**src/rtl/fetch_queue_pkg.sv**
```systemverilog
// Shared types and constants for the instruction prefetch queue.
package fetch_queue_pkg;

    localparam int          FQ_XLEN = 64;
    localparam int          FQ_ILEN = 32;
    localparam logic [31:0] FQ_NOP  = 32'h0000_0013;

    typedef enum logic [1:0] {
        ST_IDLE = 2'd0,
        ST_WAIT = 2'd1,
        ST_DROP = 2'd2
    } fetch_state_t;

endpackage

```
**src/rtl/fetch_queue_sync_fifo.sv**
```systemverilog
// Circular FIFO with synchronous clear; pop on empty is ignored, caller never pushes when full.
module sync_fifo #(
    parameter int DEPTH = 4,
    parameter int WIDTH = 96
) (
    input  logic                       clk,
    input  logic                       reset,
    input  logic                       clear,
    input  logic                       push,
    input  logic                       pop,
    input  logic [WIDTH-1:0]           wdata,
    output logic [WIDTH-1:0]           rdata,
    output logic [$clog2(DEPTH):0]     count
);

    localparam int AW = $clog2(DEPTH);
    localparam int CW = AW + 1;

    logic [WIDTH-1:0] mem [DEPTH];
    logic [AW-1:0]    head;
    logic [AW-1:0]    tail;
    logic [CW-1:0]    occ;
    logic             do_push;
    logic             do_pop;

    assign do_pop  = pop && (occ != '0);
    assign do_push = push;

    always_ff @(posedge clk or posedge reset) begin
        if (reset) begin
            head <= '0;
            tail <= '0;
            occ  <= '0;
        end else if (clear) begin
            head <= '0;
            tail <= '0;
            occ  <= '0;
        end else begin
            if (do_push) tail <= tail + 1'b1;
            if (do_pop)  head <= head + 1'b1;
            case ({do_push, do_pop})
                2'b10:   occ <= occ + 1'b1;
                2'b01:   occ <= occ - 1'b1;
                default: occ <= occ;
            endcase
        end
    end

    // Storage needs no reset: occ gates every read that matters.
    always_ff @(posedge clk) begin
        if (do_push && !clear) mem[tail] <= wdata;
    end

    assign rdata = mem[head];
    assign count = occ;

endmodule

```
**src/rtl/fetch_queue.sv**
```systemverilog
// Prefetch queue: owns the fetch PC, keeps one imem request in flight, buffers {pc, instr}.
//
//   state   | meaning
//   --------+-------------------------------------------------
//   ST_IDLE | no request outstanding
//   ST_WAIT | request outstanding, its response is pushed
//   ST_DROP | request outstanding, its response is discarded
module fetch_queue
    import fetch_queue_pkg::*;
#(
    parameter int              DEPTH    = 4,
    parameter int              XLEN     = FQ_XLEN,
    parameter int              ILEN     = FQ_ILEN,
    parameter logic [XLEN-1:0] RESET_PC = '0,
    parameter logic [ILEN-1:0] NOP      = FQ_NOP
) (
    input  logic                   clk,
    input  logic                   reset,
    output logic                   imem_req,
    output logic [XLEN-1:0]        imem_addr,
    input  logic                   imem_valid,
    input  logic [ILEN-1:0]        imem_rdata,
    input  logic                   redirect,
    input  logic [XLEN-1:0]        redirect_pc,
    input  logic                   deq,
    output logic                   out_valid,
    output logic [ILEN-1:0]        out_instr,
    output logic [XLEN-1:0]        out_pc,
    output logic [$clog2(DEPTH):0] count
);

    localparam int CW = $clog2(DEPTH) + 1;

    fetch_state_t          state;
    logic [XLEN-1:0]       fetch_pc;
    logic [XLEN-1:0]       req_pc;
    logic [CW-1:0]         fifo_count;
    logic [CW-1:0]         count_after_pop;
    logic [XLEN+ILEN-1:0]  head;
    logic                  has_head;
    logic                  pop;
    logic                  push;
    logic                  issue;

    assign has_head        = (fifo_count != '0);
    assign pop             = deq && has_head && !redirect;
    assign push            = (state == ST_WAIT) && imem_valid && !redirect;
    assign count_after_pop = fifo_count - {{(CW-1){1'b0}}, pop};
    // Issue only from IDLE, so nothing is in flight and the new request reserves the free slot.
    assign issue           = !reset && (state == ST_IDLE) && !redirect &&
                             (count_after_pop < CW'(DEPTH));

    sync_fifo #(
        .DEPTH (DEPTH),
        .WIDTH (XLEN + ILEN)
    ) u_fifo (
        .clk   (clk),
        .reset (reset),
        .clear (redirect),
        .push  (push),
        .pop   (pop),
        .wdata ({req_pc, imem_rdata}),
        .rdata (head),
        .count (fifo_count)
    );

    always_ff @(posedge clk or posedge reset) begin
        if (reset) begin
            state    <= ST_IDLE;
            fetch_pc <= RESET_PC;
            req_pc   <= '0;
        end else if (redirect) begin
            fetch_pc <= redirect_pc;
            // A response arriving with the redirect retires the outstanding request.
            if (state != ST_IDLE) state <= imem_valid ? ST_IDLE : ST_DROP;
        end else begin
            case (state)
                ST_IDLE: if (issue) begin
                    state    <= ST_WAIT;
                    req_pc   <= fetch_pc;
                    fetch_pc <= fetch_pc + XLEN'(4);
                end
                ST_WAIT: if (imem_valid) state <= ST_IDLE;
                ST_DROP: if (imem_valid) state <= ST_IDLE;
                default: state <= ST_IDLE;
            endcase
        end
    end

    assign imem_req  = issue;
    assign imem_addr = fetch_pc;
    assign out_valid = has_head;
    assign out_instr = has_head ? head[ILEN-1:0] : NOP;
    assign out_pc    = has_head ? head[XLEN+ILEN-1:ILEN] : '0;
    assign count     = fifo_count;

`ifndef SYNTHESIS
    always @(posedge clk) begin
        if (!reset)
            assert (!(state == ST_IDLE && imem_valid))
            else $warning("imem_valid ignored: no request outstanding");
    end
`endif

endmodule

```
**config.mk**
```make
export PLATFORM = asap7
export DESIGN_NAME = fetch_queue
export DESIGN_NICKNAME = d
export VERILOG_FILES = /design/src/rtl/fetch_queue_pkg.sv /design/src/rtl/fetch_queue_sync_fifo.sv /design/src/rtl/fetch_queue.sv
export SDC_FILE = /design/constraint.sdc
export NUM_CORES = 1
export LEC_CHECK = 0
export BUFFER_PORTS_ARGS = -buffer_cell BUFx2_ASAP7_75t_R
export CAP_MARGIN = 10
export CELL_PAD_IN_SITES_DETAIL_PLACEMENT = 0
export CELL_PAD_IN_SITES_GLOBAL_PLACEMENT = 2
export CORE_MARGIN = 1.5
export CORE_UTILIZATION = 43
export CORNER = TC
export DETAILED_ROUTE_END_ITERATION = 10
export GPL_TIMING_DRIVEN = 0
export PLACE_DENSITY_LB_ADDON = 0.1
export SYNTH_ARGS = -nofsm -noshare
export SYNTH_HDL_FRONTEND = slang
export SYNTH_SLANG_ARGS = --single-unit
```
**constraint.sdc**
```tcl
# times in ps, capacitances in fF
create_clock -name clk -period 2820 [get_ports clk]
set_input_delay 564 -clock clk [delete_from_list [all_inputs] [get_ports clk]]
set_output_delay 564 -clock clk [all_outputs]
set_load 0.5 [all_outputs]
```
==> run_results.csv, run 1 <==
group,metric,value,unit
status,outcome,"finished clean",
synthesis,synthArstFlopShare,26.3,%
cts,numClockSinks,521,
floorplanning,chipHeight,32.0,um
timing,worst_slew_margin_rel,58.1,%
critical_path,bufs_and_invs_on_worst_path,6,
power_and_ir_drop,worst_ir_drop_vdd,0.795,mV
cts,cts.reportedPaths.clkPinSlew,19,ps
critical_path,start_kind,"input pin",
timing,final_sum_of_negative_setup_slack,0,ps
floorplanning,design.portCount,266,
timing,finalHoldViolCount,0,
route,initial_drc_count,601,
route,routed_wirelength,10.9,mm
critical_path,critical-path-max-stage-delay,67,ps
timing,timing.final.crit_period,1495,ps
cts,clockRootBuffer,"BUFx8_ASAP7_75t_R",
cells_and_area,post_route_cells_drive_above_1_share,39.0,%
hold_path,min-delay-path-class,"flop to flop",
synthesis,synth-warning-count,1,
global_routing,grt_start_max_net_pins,51,
global_routing,groute.usage.overall,12.2,%
synthesis,synth-seq-area-share,45.3,%
synthesis,synth_largest_area_cell,"DFFHQNx1_ASAP7_75t_R",
power_and_ir_drop,power_frac_comb,33.2,%
cells_and_area,diodes,0,
floorplanning,std_cell_rows,107,
critical_path,setup.worst_path.end_class,"output port",
critical_path,timing.critical_path.arrival,931,ps
floorplanning,core,838,um2
cts,hold_buffers,0,
route,via_count,27400,
floorplanning,die_w,32.0,um
place,finalWeightedCongestion,0.585,
critical_path,cpMaxStageDelayCell,"AND4x1_ASAP7_75t_R",
cells_and_area,finalNetCount,3272,
power_and_ir_drop,clock_power_share,24.2,%
cts,clock_path_buffers,3,
timing,final_max_slew_viol_count,0,
cells_and_area,layout_common_cells,"469 x BUFx2_ASAP7_75t_R, 384 x DFFHQNx1_ASAP7_75t_R, 359 x NAND2x1_ASAP7_75t_R, 282 x INVx1_ASAP7_75t_R, 278 x OA21x2_ASAP7_75t_R",
floorplanning,die_area,1030,um2
timing,worstMarginPinSlew,134,ps
timing,layout_worst_path_cycle_share,53.0,%
route,wl_per_instance,3.14,um
critical_path,path_common_cell,"BUFx2_ASAP7_75t_R",
route,detail_route.first_pass.iterations,6,
power_and_ir_drop,power_switching,0.000230,W
critical_path,worst-path-stages,8,
power_and_ir_drop,seq_power_share,42.6,%
global_routing,grt_first_pass_wirelength,15.5,mm
cts,cts_made_buffers,31,
global_routing,grt_pass1_vias,24500,
cts,cts_tree,"built",
critical_path,critical-path-top-delay-family,"buffers and inverters",
timing,finalSetupViolCount,0,
cts,source_to_sink_clock_delay_at_the_later_pin_of_the_worst_skew_pair,105,ps
place,post-dp-hpwl,7.97,mm
power_and_ir_drop,total_power,0.000747,W
critical_path,critical_path.cell_chain,"BUFx2 -> INVx4 -> AND4x1 -> NAND2x1 -> INVx2 -> BUFx2 -> BUFx2 -> BUFx2",
synthesis,yosys.area.top_type_share,30.9,%
floorplanning,initial_utilization,43.2,%
cts,cts_resized,0,
synthesis,ys_types,33,
synthesis,syn_avg_cell_area,0.132,um2
cts,clock_tree.htree_level_count,1,
place,numPortBuffers,265,
synthesis,syn-cell-area,362,um2
hold_path,hold_path_depth,1,
route,vias_per_cell,7.92,
run,cap_violations,0,
global_routing,remaining_global_route_overflow,0,
critical_path,timing.reg2reg.worst_path_depth,8,
timing,timing.fmax,669,MHz
power_and_ir_drop,internal_power,0.000516,W
route,post-route-drc-count,0,
cells_and_area,mostFrequentLayoutCell,"BUFx2_ASAP7_75t_R",
critical_path,critical_path_start_end_classification,"input pin to output port",
timing,final.setup_skew,11.2,ps
power_and_ir_drop,total_leakage_power,377,nW
critical_path,critical_path.max_fanout,44,
synthesis,ys.flop_type,"DFFHQNx1_ASAP7_75t_R",
synthesis,synthCells,2735,
route,final_antenna_net_count,0,
synthesis,synth_top_cells_by_area,"DFFHQNx1_ASAP7_75t_R 31%, DFFASRHQNx1_ASAP7_75t_R 14%, NAND2x1_ASAP7_75t_R 8.7%",
power_and_ir_drop,power.density_cell_area,1820,nW/um2
power_and_ir_drop,swShare,30.8,%
critical_path,cp.required,2256,ps
synthesis,postSynthRegisterBits,521,
timing,grt_setup_unrepaired,"false",
cts,post-cts-setup-buffer-count,0,
cells_and_area,flow.area_growth_from_synthesis,13.3,%
## final timing paths
check	to	slack [ps]	start
max in group asynchronous	req_pc[46]	2230	reset
min reg2reg	u_fifo.mem[1][41]	53	u_fifo.mem[1][41]
max reg2reg	imem_addr[11]	2389	u_fifo.count[0]
max	imem_req	1325	reset
min in group asynchronous	state[1]	486	reset
min	u_fifo.mem[1][41]	53	u_fifo.mem[1][41]
## logic make-up (layout without fill, tap and decap cells)
group | after synthesis | after routing | share of synthesized area, %
AOI/OAI and AO/OA | 891 | 891 | 26.4
DFF | 521 | 521 | 45.3
other | 1 | 137 | 0.0121
and+or+nand+nor | 823 | 823 | 20.3
buffers and inverters | 490 | 814 | 7.63
xor gates and xnor gates | 9 | 9 | 0.399
## Yosys cell counts (all sizes together), types with 12 or more instances
cell type and instances:
AND2 209, AND3 52, AND4 16, AO21 191
AO22 12, AO221 18, AO32 15, AOI21 157
BUF 206, DFFASRHQN 137, DFFHQN 384, INV 284
NAND2 359, NOR2 90, OA21 278, OA211 202
OR3 41, OR4 28
## registers in the layout, summed over array words and instances (netlist names)
signal and count:
imem_addr 64, req_pc 64, state 2, u_fifo.count 3, u_fifo.head 2, u_fifo.mem 384, u_fifo.tail 2
## through the flow
step	area [um2]	instances	utilization [%]	setup WS, ps	hold WS [ps]
final	410	3463	49.0	1325	53.2
after global routing	410	3463	49.0	1316	54.3
after CTS	410	3463	49.0	1327	53.7
after detailed placement	396	3406	47.3	1327	53.6
after global placement	395	3404	47.2	791	53.0
after floorplan	368	2871	-	1060	52.1
## power groups by stage
| stage | Clock (W) | Combinational, W | Sequential (W) |
|---|---|---|---|
| 6_report | 0.000181 | 0.000248 | 0.000318 |
| 5_1_grt | 0.000188 | 0.000261 | 0.000320 |
| 4_1_cts | 0.000182 | 0.000250 | 0.000318 |
| 3_5_place_dp | 0 | 0.000249 | 0.000325 |
| 3_3_place_gp | 0 | 0.000247 | 0.000325 |
| 2_1_floorplan | 0 | 0.000178 | 0.000318 |
## layout make-up
type                       instances  area, um2
fill                            4480        428
multi-input combinational       1723        171
sequential                       521        164
timing repair buffer             267       20.2
buffer                           206       15.2
clock buffer                      48       13.0
inverter                         284       12.5
tap                              268       7.81
tie                              137       5.99
clock inverter                     9       1.08
## per-layer routing
metal,GRT usage [%],vias to the layer above,wire length [um]
M3,25.5,1715,5350
M2,28.2,15600,4150
M1,-,9891,-
M5,1.85,0,238
M7,0,-,0
M4,3.66,227,1140
M6,0,0,0
Power figures use the tool's default switching activity.
==> inputs of run 2 (changes only) <==
--- a/config.mk
+++ b/config.mk
@@ -10,7 +10,7 @@
 export CELL_PAD_IN_SITES_DETAIL_PLACEMENT = 0
 export CELL_PAD_IN_SITES_GLOBAL_PLACEMENT = 2
 export CORE_MARGIN = 1.5
-export CORE_UTILIZATION = 43
+export CORE_UTILIZATION = 36
 export CORNER = TC
 export DETAILED_ROUTE_END_ITERATION = 10
 export GPL_TIMING_DRIVEN = 0
==> constraint.sdc (replaced) <==
# times in ps, capacitances in fF
create_clock -name clk -period 1280 [get_ports clk]
set_input_delay 256 -clock clk [delete_from_list [all_inputs] [get_ports clk]]
set_output_delay 256 -clock clk [all_outputs]
set_load 0.5 [all_outputs]
==> run 2 against run 1 <==
Net effect: sequential share of layout area down 0.078 points; first-iteration DRC count fell by 13%; critical path depth stayed put; critical endpoint unchanged; largest power group unchanged.
==> run_results.csv, run 2 (synthesized netlist as in run 1, its figures left out) <==
group,metric,value,unit
cells_and_area,diodes,0,
route,via_count,27300,
critical_path,timing.critical_path.arrival,625,ps
hold_path,min-delay-path-class,"flop to flop",
route,wl_per_instance,3.29,um
cts,cts_made_buffers,31,
timing,timing.final.crit_period,881,ps
cts,numClockSinks,521,
critical_path,timing.reg2reg.setup_slack,842,ps
power_and_ir_drop,total_leakage_power,377,nW
route,detail_route.first_pass.iterations,4,
route,final_antenna_net_count,0,
floorplanning,die_area,1210,um2
timing,final.setup_skew,13.0,ps
power_and_ir_drop,power_switching,0.000516,W
power_and_ir_drop,clock_power_share,24.3,%
critical_path,setup.worst_path.end_class,"output port",
cts,hold_buffers,0,
cells_and_area,footprint_of_the_multi_input_gates,171,um2
floorplanning,std_cell_rows,117,
critical_path,critical_path.max_fanout,43,
place,numPortBuffers,265,
route,post-route-drc-count,0,
route,initial_drc_count,523,
cts,post-cts-setup-buffer-count,0,
place,detailedPlace.worstSlack,392,ps
cells_and_area,finalNetCount,3272,
timing,worst_slew_margin_rel,50.4,%
floorplanning,core,1000,um2
cells_and_area,fin_area,411,um2
floorplanning,chipHeight,34.7,um
power_and_ir_drop,total_power,0.00165,W
place,post-dp-hpwl,8.44,mm
global_routing,remaining_global_route_overflow,0,
critical_path,crit-reg2reg-launch,"u_fifo.count[0]",
cts,cts_tree,"built",
cts,clock_path_buffers,3,
critical_path,cp.required,1024,ps
cells_and_area,flow.area_growth_from_synthesis,13.5,%
timing,timing.fmax,1140,MHz
power_and_ir_drop,swShare,31.2,%
power_and_ir_drop,worst_ir_drop_vdd,1.46,mV
cells_and_area,post_route_cells_drive_above_1_share,39.0,%
critical_path,r2r_end,"imem_addr[11]",
timing,worstMarginPinSlew,159,ps
status,outcome,"finished clean",
timing,finalHoldViolCount,0,
critical_path,timing.reg2reg.worst_path_depth,8,
global_routing,grt_pass1_vias,24200,
critical_path,start_kind,"input pin",
timing,final.hold.worst_slack,53.2,ps
timing,finalSetupViolCount,0,
floorplanning,design.portCount,266,
route,vias_per_cell,7.83,
critical_path,critical_path_start_end_classification,"input pin to output port",
cts,clock_tree.htree_level_count,1,
power_and_ir_drop,power_frac_comb,33.2,%
place,finalWeightedCongestion,0.587,
cells_and_area,mostFrequentLayoutCell,"BUFx2_ASAP7_75t_R",
floorplanning,die_w,34.7,um
timing,layout_worst_path_cycle_share,68.8,%
cts,cts_resized,0,
timing,grt_setup_unrepaired,"false",
timing,final_max_slew_viol_count,0,
global_routing,grt_first_pass_wirelength,16.0,mm
cts,clockRootBuffer,"BUFx8_ASAP7_75t_R",
cells_and_area,nFillCells,5058,
power_and_ir_drop,power.density_cell_area,4020,nW/um2
power_and_ir_drop,internal_power,0.00113,W
timing,final_ws_setup,399,ps
critical_path,critical_path.endpoint,"imem_req",
cts,cts.reportedPaths.clkPinSlew,18,ps
cells_and_area,largest_register_ff_count,384,
route,routed_wirelength,11.5,mm
global_routing,grt_start_max_net_pins,54,
run,cap_violations,0,
cells_and_area,layout_common_cells,"467 x BUFx2_ASAP7_75t_R, 384 x DFFHQNx1_ASAP7_75t_R, 359 x NAND2x1_ASAP7_75t_R, 282 x INVx1_ASAP7_75t_R, 278 x OA21x2_ASAP7_75t_R",
global_routing,groute.usage.overall,11.0,%
critical_path,timing.critical_path.from,"reset",
power_and_ir_drop,seq_power_share,42.4,%
cts,source_to_sink_clock_delay_at_the_later_pin_of_the_worst_skew_pair,109,ps
floorplanning,initial_utilization,36.2,%
place,dpl-instance-area,397,um2
cells_and_area,most_flops_register,"u_fifo.mem",
cells_and_area,sequential_cell_area,164,um2
run 2: per-layer routing:
metal	global-route usage [%]	up-vias	routed length, um	share of wire (%)
M1	-	9892	-	-
M2	26.2	15600	4620	40
M3	22.6	1622	5530	48
M4	2.96	237	1020	8.9
M5	1.90	2	314	2.7
M6	0	0	0	0
M7	0	-	0	0
run 2: power groups by stage:
stage	combinational (W)	sequential [W]	clock [W]
final	0.000549	0.000700	0.000402
after global routing	0.000580	0.000706	0.000421
after floorplan	0.000393	0.000701	0
after detailed placement	0.000554	0.000717	0
after global placement	0.000550	0.000717	0
after CTS	0.000556	0.000702	0.000406
run 2: worst min path at each step:
stage,startpoint,endpoint,slack (ps),depth (start not counted)
floorplan,u_fifo.mem[0][38],u_fifo.mem[0][38],52,1
detailed placement,u_fifo.mem[1][39],u_fifo.mem[1][39],54,1
finish,u_fifo.mem[0][76],u_fifo.mem[0][76],53,1
global route,u_fifo.mem[1][70],u_fifo.mem[1][70],55,1
CTS,u_fifo.mem[1][54],u_fifo.mem[1][54],54,1
global placement,u_fifo.mem[1][62],u_fifo.mem[1][62],53,1
run 2: cell type report:
type                            instances  share of cell area, %
Clock buffer                           44                   3.06
Clock inverter                         14                  0.376
Tie cell                              137                   1.46
Multi-Input combinational cell       1723                   41.5
Timing Repair Buffer                  267                   4.91
Buffer                                206                   3.70
Sequential cell                       521                   39.9
Tap cell                              293                   2.08
Inverter                              284                   3.04
run 2: worst max-delay path: stages:
cell	delay [ps]
BUFx2_ASAP7_75t_R	21
INVx4_ASAP7_75t_R	42
AND4x1_ASAP7_75t_R	69
NAND2x1_ASAP7_75t_R	50
INVx2_ASAP7_75t_R	45
BUFx2_ASAP7_75t_R	50
BUFx2_ASAP7_75t_R	50
BUFx2_ASAP7_75t_R	29
run 2: through the flow:
stage / utilization (%) / cells / setup TNS [ps]
floorplan: - / 2871 / 0
global placement: 39.5 / 3429 / -152
detailed placement: 39.6 / 3431 / 0
CTS: 41.0 / 3489 / 0
global route: 41.0 / 3489 / 0
finish: 41.0 / 3489 / 0
==> inputs of run 3 (changes only) <==
--- a/config.mk
+++ b/config.mk
@@ -5,12 +5,13 @@
 export SDC_FILE = /design/constraint.sdc
 export NUM_CORES = 1
 export LEC_CHECK = 0
+export ABC_AREA = 1
 export BUFFER_PORTS_ARGS = -buffer_cell BUFx2_ASAP7_75t_R
 export CAP_MARGIN = 10
 export CELL_PAD_IN_SITES_DETAIL_PLACEMENT = 0
 export CELL_PAD_IN_SITES_GLOBAL_PLACEMENT = 2
 export CORE_MARGIN = 1.5
-export CORE_UTILIZATION = 36
+export CORE_UTILIZATION = 40
 export CORNER = TC
 export DETAILED_ROUTE_END_ITERATION = 10
 export GPL_TIMING_DRIVEN = 0
==> constraint.sdc (replaced) <==
# times in ps, capacitances in fF
create_clock -name clk -period 905 [get_ports clk]
set_input_delay 181 -clock clk [delete_from_list [all_inputs] [get_ports clk]]
set_output_delay 181 -clock clk [all_outputs]
set_load 0.5 [all_outputs]
==> run 3 against run 2 <==
Net effect: final area increased by 3.6%; hold slack better by 12 ps; sequential cell count did not move; via count barely moved; total power is 74% higher; clock power up 31%; critical path type unchanged.
==> run_results.csv, run 3 <==
group,metric,value,unit
timing,layout_worst_path_cycle_share,76.0,%
timing,timing.final.crit_period,688,ps
timing,final.setup_skew,11.5,ps
synthesis,synth_top_cells_by_area,"DFFHQNx1_ASAP7_75t_R 30%, AO21x1_ASAP7_75t_R 15%, DFFASRHQNx1_ASAP7_75t_R 14%",
power_and_ir_drop,power_switching,0.00101,W
cts,clock_tree.htree_level_count,1,
cells_and_area,nFillCells,5061,
cells_and_area,largest_register_ff_count,384,
critical_path,critical_path.cell_chain,"BUFx2 -> INVx4 -> BUFx24 -> AND4x2 -> INVx1 -> NOR2x2 -> BUFx6f -> BUFx6f -> BUFx2",
cts,cts_made_buffers,31,
cells_and_area,mostFrequentLayoutCell,"AO21x1_ASAP7_75t_R",
cells_and_area,footprint_of_the_multi_input_gates,187,um2
synthesis,ys_types,36,
power_and_ir_drop,clock_power_share,18.4,%
route,final_antenna_net_count,0,
run,cap_violations,0,
cts,clock_path_buffers,3,
place,numPortBuffers,264,
power_and_ir_drop,power_frac_comb,42.6,%
cts,post-cts-setup-buffer-count,0,
synthesis,synthArstFlopShare,26.3,%
timing,finalSetupViolCount,0,
place,detailedPlace.worstSlack,231,ps
cts,clockRootBuffer,"BUFx8_ASAP7_75t_R",
synthesis,synth_common_cells,"667 x AO21x1_ASAP7_75t_R, 417 x NOR2x1_ASAP7_75t_R, 384 x DFFHQNx1_ASAP7_75t_R",
global_routing,grt_first_pass_wirelength,15.3,mm
cts,hold_buffers,0,
critical_path,critical-path-max-stage-delay,57,ps
floorplanning,core,937,um2
power_and_ir_drop,internal_power,0.00185,W
cells_and_area,post_route_cells_drive_above_1_share,25.5,%
critical_path,timing.reg2reg.worst_path_depth,8,
cells_and_area,fin_area,426,um2
place,finalWeightedCongestion,0.578,
cts,source_to_sink_clock_delay_at_the_later_pin_of_the_worst_skew_pair,107,ps
global_routing,groute.usage.overall,10.7,%
timing,grt_setup_unrepaired,"false",
global_routing,grt_start_max_net_pins,51,
power_and_ir_drop,seq_power_share,39.0,%
route,post-route-drc-count,0,
cells_and_area,sequential_cell_area,164,um2
cts,cts_tree,"built",
route,detail_route.first_pass.iterations,4,
synthesis,yosys.area.top_type_share,29.6,%
synthesis,synthCells,2929,
route,vias_per_cell,7.45,
cells_and_area,finalNetCount,3465,
critical_path,worst-path-stages,9,
floorplanning,chipHeight,33.8,um
cells_and_area,diodes,0,
critical_path,critical-path-top-delay-family,"buffers and inverters",
route,via_count,27400,
cells_and_area,finish.utilization,45.4,%
route,initial_drc_count,492,
place,dpl-instance-area,413,um2
timing,final_ws_setup,217,ps
synthesis,postSynthRegisterBits,521,
power_and_ir_drop,total_leakage_power,354,nW
timing,worstMarginPinSlew,148,ps
floorplanning,design.portCount,266,
status,outcome,"finished clean",
synthesis,syn-cell-area,379,um2
timing,final_max_slew_viol_count,0,
critical_path,bufs_and_invs_on_worst_path,7,
synthesis,synth-warning-count,1,
critical_path,start_kind,"input pin",
power_and_ir_drop,swShare,35.3,%
global_routing,grt_pass1_vias,24700,
critical_path,critical_path.max_fanout,46,
synthesis,synth_largest_area_cell,"DFFHQNx1_ASAP7_75t_R",
floorplanning,initial_utilization,40.4,%
timing,worst_slew_margin_rel,53.7,%
cts,numClockSinks,521,
synthesis,synth-seq-area-share,43.3,%
critical_path,cpMaxStageDelayCell,"AND4x2_ASAP7_75t_R",
cells_and_area,flow.area_growth_from_synthesis,12.5,%
critical_path,timing.critical_path.arrival,507,ps
timing,finalHoldViolCount,0,
timing,final.hold.worst_slack,64.7,ps
synthesis,ys.flop_type,"DFFHQNx1_ASAP7_75t_R",
hold_path,min-delay-path-class,"flop to flop",
synthesis,syn_avg_cell_area,0.129,um2
power_and_ir_drop,worst_ir_drop_vdd,1.99,mV
place,post-dp-hpwl,7.99,mm
synthesis,post-synth-top-count-cell,"AO21x1_ASAP7_75t_R",
power_and_ir_drop,power.density_cell_area,6730,nW/um2
critical_path,cp.required,724,ps
route,wl_per_instance,2.87,um
floorplanning,die_w,33.8,um
floorplanning,die_area,1140,um2
hold_path,hold_path_depth,2,
critical_path,critical_path_start_end_classification,"input pin to output port",
cts,cts_resized,0,
floorplanning,std_cell_rows,113,
cells_and_area,most_flops_register,"u_fifo.mem",
timing,timing.fmax,1450,MHz
global_routing,remaining_global_route_overflow,0,
critical_path,setup.worst_path.end_class,"output port",
cts,cts.reportedPaths.clkPinSlew,16,ps
route,routed_wirelength,10.6,mm
cells_and_area,layout_common_cells,"667 x AO21x1_ASAP7_75t_R, 443 x BUFx2_ASAP7_75t_R, 417 x NOR2x1_ASAP7_75t_R, 384 x DFFHQNx1_ASAP7_75t_R, 371 x NAND2x1_ASAP7_75t_R",
## run 3: cell count changes in the layout (fill, tap and decap cells not counted), sizes merged, moves of 26 or more
cell	delta
BUF	+26
AND3	-47
AOI21	-61
INV	-107
OA211	-202
OA21	-55
NOR2	+333
OAI21	+77
OR4	-28
AND2	-155
AO21	+476
## run 3: per-layer routing
metal / global-route usage [%] / vias to the layer above / routed length [um]
M1: - / 10300 / -
M2: 25.5 / 15500 / 4320
M3: 22.7 / 1392 / 5210
M4: 2.04 / 231 / 749
M5: 1.63 / 0 / 266
M6: 0 / 0 / 0
M7: 0 / - / 0
## run 3: logic make-up after synthesis
logic type	Yosys count	synth area share [%]
compound gates	1080	27.4
xor+xnor	13	0.562
fa+ha+maj	1	0.0347
buf+inv	410	7.20
flops	521	43.3
other cells	1	0.0116
simple gates	903	21.5
## run 3: layout make-up
cell class,count,area share (%)
Sequential cell,521,38.5
Multi-Input combinational cell,1997,44.0
Tie cell,137,1.41
Clock inverter,6,0.199
Timing Repair Buffer,266,4.72
Inverter,185,1.94
Tap cell,283,1.94
Buffer,225,4.47
Clock buffer,52,2.82
## run 3: worst reg2reg max path: stages, from the launching register on
cell,delay [ps]
DFFASRHQNx1_ASAP7_75t_R,84
NOR2x1_ASAP7_75t_R,36
NAND2x2_ASAP7_75t_R,42
NOR2x1_ASAP7_75t_R,34
NAND2x2_ASAP7_75t_R,35
NOR2x2_ASAP7_75t_R,29
NAND2x1_ASAP7_75t_R,33
INVx1_ASAP7_75t_R,18
OAI21x1_ASAP7_75t_R,14
## run 3: through the flow
step | total power [W] | TNS (ps) | instances
global placement | 0.00236 | -2.44 | 3612
finish | 0.00287 | 0 | 3672
CTS | 0.00289 | 0 | 3672
floorplan | 0.00202 | 0 | 3065
detailed placement | 0.00237 | 0 | 3614
global route | 0.00297 | 0 | 3672
## run 3: path summary, 6_finish.rpt
check | from | end | slack [ps]
setup / recovery | reset | imem_req | 217
hold / removal | u_fifo.mem[0][46] | u_fifo.mem[0][46] | 65
setup reg to reg | imem_addr[2] | imem_addr[62] | 558
hold reg to reg | u_fifo.mem[0][46] | u_fifo.mem[0][46] | 65
max in group asynchronous | reset | req_pc[57] | 687
min in group asynchronous | reset | imem_addr[14] | 91
## run 3: power groups by stage
stage          Clock, W  Combinational [W]  Sequential (W)
6_report       0.000528            0.00122         0.00112
5_1_grt        0.000554            0.00129         0.00113
4_1_cts        0.000533            0.00124         0.00112
3_5_place_dp          0            0.00123         0.00114
3_3_place_gp          0            0.00122         0.00114
2_1_floorplan         0           0.000899         0.00112
